File: src/rtl/pulse_channel.sv
// pulse_channel: square-wave APU voice with duty sequencer, envelope, length counter.
// Define PULSE_SWEEP_EN to build the sweep unit and its overflow mute.
module pulse_channel #(
  parameter int TIMER_W  = 11,
  parameter int VOL_W    = 4,
  parameter bit NEG_ONES = 1'b0
) (
  input  logic                    apu_clk,
  input  logic                    rst_n,
  input  logic                    qtr_tick,
  input  logic                    hlf_tick,
  input  logic                    wr_en,
  input  logic [1:0]              wr_addr,
  input  logic [7:0]              wr_data,
  input  logic                    chan_en,
  output logic signed [VOL_W:0]   pulse_out,
  output logic                    active
);

  function automatic logic [7:0] length_lookup(input logic [4:0] idx);
    logic [7:0] len;
    case (idx)
      5'd0:    len = 8'd10;
      5'd1:    len = 8'd254;
      5'd2:    len = 8'd20;
      5'd3:    len = 8'd2;
      5'd4:    len = 8'd40;
      5'd5:    len = 8'd4;
      5'd6:    len = 8'd80;
      5'd7:    len = 8'd6;
      5'd8:    len = 8'd160;
      5'd9:    len = 8'd8;
      5'd10:   len = 8'd60;
      5'd11:   len = 8'd10;
      5'd12:   len = 8'd14;
      5'd13:   len = 8'd12;
      5'd14:   len = 8'd26;
      5'd15:   len = 8'd14;
      5'd16:   len = 8'd12;
      5'd17:   len = 8'd16;
      5'd18:   len = 8'd24;
      5'd19:   len = 8'd18;
      5'd20:   len = 8'd48;
      5'd21:   len = 8'd20;
      5'd22:   len = 8'd96;
      5'd23:   len = 8'd22;
      5'd24:   len = 8'd192;
      5'd25:   len = 8'd24;
      5'd26:   len = 8'd72;
      5'd27:   len = 8'd26;
      5'd28:   len = 8'd16;
      5'd29:   len = 8'd28;
      5'd30:   len = 8'd32;
      default: len = 8'd30;
    endcase
    return len;
  endfunction

  function automatic logic [7:0] duty_pattern(input logic [1:0] sel);
    logic [7:0] pat;
    case (sel)
      2'd0:    pat = 8'b0000_0010;
      2'd1:    pat = 8'b0000_0110;
      2'd2:    pat = 8'b0001_1110;
      default: pat = 8'b1111_1001;
    endcase
    return pat;
  endfunction

  logic               wr0, wr2, wr3;
  logic [7:0]         reg0;
  logic [TIMER_W-1:0] period;
  logic [TIMER_W-1:0] timer;
  logic [2:0]         seq_idx;
  logic [7:0]         length;
  logic               env_start;
  logic [3:0]         env_div;
  logic [VOL_W-1:0]   decay;
  logic [VOL_W-1:0]   volume;
  logic [7:0]         pattern;
  logic               duty_bit;
  logic               mute;
  logic [10:0]        hi_merge;
  logic signed [VOL_W:0] vol_signed;

  assign wr0 = wr_en && (wr_addr == 2'd0);
  assign wr2 = wr_en && (wr_addr == 2'd2);
  assign wr3 = wr_en && (wr_addr == 2'd3);

  // A reg-3 write replaces only the high period bits and keeps the live low byte.
  assign hi_merge = {wr_data[2:0], period[7:0]};

`ifdef PULSE_SWEEP_EN
  logic               wr1;
  logic [7:0]         reg1;
  logic [2:0]         swp_div;
  logic               swp_reload;
  logic [TIMER_W:0]   period_x;
  logic [TIMER_W:0]   change;
  logic [TIMER_W:0]   target;
  logic               swp_mute;

  assign wr1      = wr_en && (wr_addr == 2'd1);
  assign period_x = {1'b0, period};
  assign change   = period_x >> reg1[2:0];
  assign target   = reg1[3] ? (period_x - change - {{TIMER_W{1'b0}}, NEG_ONES})
                            : (period_x + change);
  assign swp_mute = !reg1[3] && target[TIMER_W];
  assign mute     = (period[TIMER_W-1:3] == '0) || swp_mute;
`else
  assign mute     = (period[TIMER_W-1:3] == '0);
`endif

  // Register file; a same-cycle write overrides any sweep update of the period.
  always_ff @(posedge apu_clk or negedge rst_n) begin
    if (!rst_n) begin
      reg0   <= '0;
      period <= '0;
`ifdef PULSE_SWEEP_EN
      reg1       <= '0;
      swp_div    <= '0;
      swp_reload <= 1'b0;
`endif
    end else begin
`ifdef PULSE_SWEEP_EN
      if (hlf_tick) begin
        if ((swp_div == 3'd0) && reg1[7] && (reg1[2:0] != 3'd0) && !mute)
          period <= target[TIMER_W-1:0];
        if ((swp_div == 3'd0) || swp_reload) begin
          swp_div    <= reg1[6:4];
          swp_reload <= 1'b0;
        end else begin
          swp_div <= swp_div - 3'd1;
        end
      end
      if (wr1) begin
        reg1       <= wr_data;
        swp_reload <= 1'b1;
      end
`endif
      if (wr0) reg0 <= wr_data;
      if (wr2) period[7:0] <= wr_data;
      if (wr3) period <= hi_merge[TIMER_W-1:0];
    end
  end

  always_ff @(posedge apu_clk or negedge rst_n) begin
    if (!rst_n) begin
      timer   <= '0;
      seq_idx <= '0;
    end else begin
      if (timer != '0) begin
        timer <= timer - TIMER_W'(1);
      end else begin
        timer   <= period;
        seq_idx <= seq_idx - 3'd1;
      end
      if (wr3) seq_idx <= '0;
    end
  end

  // Envelope; a start request raised in the same cycle survives to the next tick.
  always_ff @(posedge apu_clk or negedge rst_n) begin
    if (!rst_n) begin
      env_start <= 1'b0;
      env_div   <= '0;
      decay     <= '0;
    end else begin
      if (qtr_tick) begin
        if (env_start) begin
          env_start <= 1'b0;
          decay     <= '1;
          env_div   <= reg0[3:0];
        end else if (env_div == 4'd0) begin
          env_div <= reg0[3:0];
          if (decay != '0) decay <= decay - VOL_W'(1);
          else if (reg0[5]) decay <= '1;
        end else begin
          env_div <= env_div - 4'd1;
        end
      end
      if (wr3) env_start <= 1'b1;
    end
  end

  always_ff @(posedge apu_clk or negedge rst_n) begin
    if (!rst_n) begin
      length <= '0;
    end else if (!chan_en) begin
      length <= '0;
    end else if (wr3) begin
      length <= length_lookup(wr_data[7:3]);
    end else if (hlf_tick && (length != 8'd0) && !reg0[5]) begin
      length <= length - 8'd1;
    end
  end

  assign volume     = reg0[4] ? VOL_W'(reg0[3:0]) : decay;
  assign vol_signed = $signed({1'b0, volume});
  assign pattern    = duty_pattern(reg0[7:6]);
  assign duty_bit   = pattern[seq_idx];
  assign active     = (length != 8'd0);

  always_ff @(posedge apu_clk or negedge rst_n) begin
    if (!rst_n) begin
      pulse_out <= '0;
    end else if (mute || (length == 8'd0)) begin
      pulse_out <= '0;
    end else if (duty_bit) begin
      pulse_out <= vol_signed;
    end else begin
      pulse_out <= -vol_signed;
    end
  end

endmodule
File: config.mk
export PLATFORM = asap7
export DESIGN_NAME = pulse_channel
export DESIGN_NICKNAME = d
export VERILOG_FILES = /design/src/rtl/pulse_channel.sv
export SDC_FILE = /design/constraint.sdc
export NUM_CORES = 1
export LEC_CHECK = 0
export BUFFER_PORTS_ARGS = -buffer_cell BUFx3_ASAP7_75t_R
export CAP_MARGIN = 40
export CELL_PAD_IN_SITES_DETAIL_PLACEMENT = 0
export CELL_PAD_IN_SITES_GLOBAL_PLACEMENT = 1
export CORE_ASPECT_RATIO = 0.7
export CORE_MARGIN = 1
export CORE_UTILIZATION = 45
export CORNER = BC
export DETAILED_ROUTE_END_ITERATION = 10
export PLACE_DENSITY = 0.83
export SYNTH_ARGS = -nofsm -noshare
export SYNTH_HDL_FRONTEND = slang
export SYNTH_SLANG_ARGS = --single-unit
File: constraint.sdc
# times in ps, capacitances in fF
create_clock -name apu_clk -period 355 [get_ports apu_clk]
set_input_delay 71 -clock apu_clk [delete_from_list [all_inputs] [get_ports apu_clk]]
set_output_delay 71 -clock apu_clk [all_outputs]
set_load 1 [all_outputs]
==> impl.org <==
** Critical path
- STA classifies the critical path startpoint as a register.
- Along the worst path, the maximum fanout reaches 7.
- Crit end category :: output port
- Arrival time at the worst endpoint :: 181 ps
- Required time at the worst-slack endpoint :: 284 ps
- Critical path class :: reg2out

** Routing
- In the routed design, unresolved DRC markers number 0.
- Count of vias placed by the detailed router :: 3,440
- The detailed router put a total of between 300 and 400 µm of wire on M2.
- Number of detailed-routing iterations run before antenna repair :: 3
- Wire length reported by the detailed router :: 872 µm
- Routed len/inst :: 1.783 µm
- Detail-routed via count per cell :: 7.035
- Iter 0 DRT Violations :: 91
- Post-route antenna net violation count :: 0
- Detailed routing placed a total of just over 400 µm of wire on M3.
- Wire segments on M4 add up to 81 µm in the final route.

** Synthesis
- After synthesis, the mean cell area works out to 0.1382 µm².
- Synthesis handed over a netlist of around 360 instances.
- Of the total synthesized cell area, the portion taken by XOR and XNOR cells is 0.03261.
- After synthesis, the share of flip-flops with an asynchronous set or reset is 1.000.
- In the post-synthesis netlist, the biggest area contributors are DFFASRHQNx1 (42%), AO21x1 (8.3%), AND3x1 (5.1%), NOR2x1 (4.9%), AOI21x1 (4.0%).
- Compound-cell area share of the yosys netlist :: 0.2521
- After synthesis, the largest family of logic cells by area is compound AO/OA/AOI/OAI gates.
- Register bit total from synthesis :: 55
- Area share of the leading cell type in the synthesized netlist :: 0.4201
- After synthesis, the most frequently instantiated cells are DFFASRHQNx1 (55), AO21x1 (47), INVx1 (42).
- For this run, the number of Yosys warnings is 1.
- Mapped cell area :: 49.63 µm²
- Yosys cell types :: 35
- Summed over all instances, the cell type with the most area after synthesis is DFFASRHQNx1.
- Sequential element share of the synthesized area :: 0.4201
- Of the total synthesized cell area, the portion taken by AND, OR, NAND and NOR gates is 0.2309.
- Of the total synthesized cell area, the portion taken by full adders, half adders and majority gates is 0.
- Yosys instantiated no cell more often than DFFASRHQNx1.
- Most used flip-flop cell after synthesis :: DFFASRHQNx1

** CTS
- Hold-fix buffers at CTS :: 0
- The clock passes through at most 2 buffers.
- Clock-pin slew on the worst setup and hold paths :: ~22 ps
- The tree is rooted in a BUFx4.
- Number of gates resized after cts :: 0
- The later pin in the worst-skew pair is clocked with a latency of around 45 ps.
- Cts bufs inserted :: 5
- CTS tree :: built
- Buffer count from post-CTS setup fixing :: 0
- TritonCTS Sinks :: 55
- In this run the number of H-tree levels came out at 2.

** Placed design
- In this run the tool buffered the top-level ports with 21 buffer cells.
- Detailed placement finished with a half-perimeter wire length of approximately 650 µm.
- Summing all placed instances gives a cell area of 54.38 µm².
- Routability-driven placement finished with a final weighted congestion of ~0.54.

** Die
- The floorplan step set the die width to 14.55 µm.
- Die span in y :: approximately 11 µm
- Row generation in the floorplan step produced 32 rows.
- Floorplan core area :: 107.8 µm²
- The die covers 157.0 µm².
- Starting utilization of the core area :: 0.4605
- Number of ports placed on the die boundary :: 22

** Power
- Switching power :: 0.3285 mW
- Of the total power, the clock network draws 0.164.
- The worst-case IR drop observed on VDD is between 3 and 4 mV.
- Logic pwr share :: 0.410
- Of the total power, the share spent switching nets is 0.3687.
- Portion of total power attributed to sequential cells :: 0.426
- The analysis attributes to cell leakage a power of 26.61 nW.
- Power per cell area :: about 16,000 nW/µm²
- Overall power consumption :: slightly below 0.9 mW
- Internal Pwr Total :: 0.5625 mW

** Timing
- The clock arrives with 3.224 ps of skew.
- Final Hold Violating Endpoints :: 0
- Min Clock Period, post-route :: between 200 and 300 ps
- Tightest hold margin :: 34.35 ps
- The final count of pins violating max slew is 0.
- Based on the critical path, the design can be clocked at up to around 4000 MHz.
- Total of endpoints with negative setup slack in the final report :: 0
- Fin Setup TNS :: 0 ps
- At the pin with the least slew margin, the transition time is 125.6 ps.
- The worst pin sits at a relative slew slack of 0.6074.
- Final cycle utilization of the critical path :: 0.7101
- Unrepaired setup endpoints after global routing :: false

** Finish
- The repair_antennas step left the layout with diodes totalling 0.
- In the final layout, the share of cells above drive strength 1 is 0.2000.
- From synthesis to final layout, the design area changed by 12.07%.
- In the final design database the tool counted 440 nets.
- Design Area, Final :: 55.62 µm²
- Filler instances :: 561

** Min path
- In this run the worst hold path is classified as in2reg.

** Job
- Max-cap violations in this run came to 0.

** Global routing
- The via count of the first global-routing pass came to 2,978.
- Summed over all layers, the global routing overflow is 0.
- For this run, the total global-route usage over all layers was measured as 0.07045.
- Wire length of the first global-routing pass :: 1.428 mm
- Largest net degree at the start of global routing :: between 50 and 60

** Status
- Run status :: finished, final reports clean
logic make-up after synthesis:
kind of cell	Yosys count
and+or+nand+nor	122
xor gates and xnor gates	10
DFF	55
other	1
buffers and inverters	59
AOI/OAI and AO/OA	112
final cells by class:
cell class,count,area [µm²],share of cell area
clock buffer,7,0.9185,0.01651
clock inverter,1,0.3208,0.005767
inverter,42,1.837,0.03303
multi-input combinational,244,25.59,0.4600
sequential,55,20.85,0.3748
tap,64,1.866,0.03355
tie,55,2.406,0.04325
timing repair buffer,21,1.837,0.03303
final timing paths:
| check | end | cells after the start | startpoint | slack (ps) |
|---|---|---|---|---|
| worst min register to register | timer[0]$_DFF_PN0_ | 1 | period[0]$_DFFE_PN0P_ | 40 |
| worst max register to register | seq_idx[0]$_DFFE_PN0P_ | 5 | timer[0]$_DFF_PN0_ | 115 |
| worst min-delay path | env_div[1]$_DFFE_PN0P_ | 2 | qtr_tick | 34 |
| max in group asynchronous | length[4]$_DFFE_PN0P_ | 1 | rst_n | 283 |
| min in group asynchronous | decay[2]$_DFFE_PN0P_ | 1 | rst_n | 41 |
| worst max-delay path | active | 4 | length[0]$_DFFE_PN0P_ | 103 |
per-layer routing:
metal	global-route usage	share of wire
M7	0	0
M6	0	0
M5	0.01407	0.019
M4	0.02019	0.093
M3	0.1341	0.47
M2	0.1753	0.41
cell usage in the layout (no fill, tap or decap):
| cell type | instances |
|---|---|
| OR3x1 | 9 |
| AND5x1 | 3 |
| NAND2x1 | 14 |
| XNOR2x2 | 7 |
| AO31x2 | 1 |
| NOR2x1 | 28 |
| OR5x1 | 1 |
| OA21x2 | 15 |
| CKINVDCx5p33 | 1 |
| AND2x4 | 1 |
| TIEHIx1 | 55 |
| BUFx12 | 1 |
| AO21x1 | 47 |
| AOI21x1 | 17 |
| AO221x1 | 3 |
| BUFx4 | 5 |
| BUFx8 | 1 |
| AND2x2 | 16 |
| AO32x1 | 3 |
| AO22x1 | 2 |
| AND4x1 | 10 |
| AOI22x1 | 2 |
| AND3x1 | 29 |
| AOI211x1 | 7 |
| NOR3x1 | 2 |
| OR4x1 | 1 |
| NAND3x1 | 3 |
| OR2x2 | 2 |
| INVx1 | 42 |
| OA211x2 | 5 |
| XOR2x2 | 2 |
| OA22x2 | 1 |
| BUFx3 | 21 |
| XNOR2x1 | 1 |
| AND4x2 | 3 |
| OA31x2 | 3 |
| DFFASRHQNx1 | 55 |
| OAI21x1 | 6 |
state kept, by name (all words and copies together), names as in the netlist:
name	cells
reg0	8
length	8
pulse_out	5
period	11
decay	4
timer	11
env_start	1
seq_idx	3
env_div	4
power by group through the flow:
stage                     registers, mW  logic, mW  clock network (mW)
after global routing              0.385      0.383               0.154
final                             0.380      0.365               0.146
after detailed placement          0.385      0.365                   0
after floorplan                   0.367      0.321                   0
after global placement            0.384      0.361                   0
after CTS                         0.379      0.366               0.149
metrics by stage:
stage,worst slack (ps),std cells,utilization
floorplan,142.8,413,-
global placement,119.6,481,0.5046
detailed placement,117.6,481,0.5046
CTS,102.5,489,0.5161
global route,97.16,489,0.5161
finish,102.9,489,0.5161
worst max-delay path, cell delays in order (launching register included):
cell and delay (ps):
DFFASRHQNx1 62, AND4x1 30, AND2x2 22, INVx1 8
BUFx3 13
No activity file was read; power rests on OpenSTA's default activity.
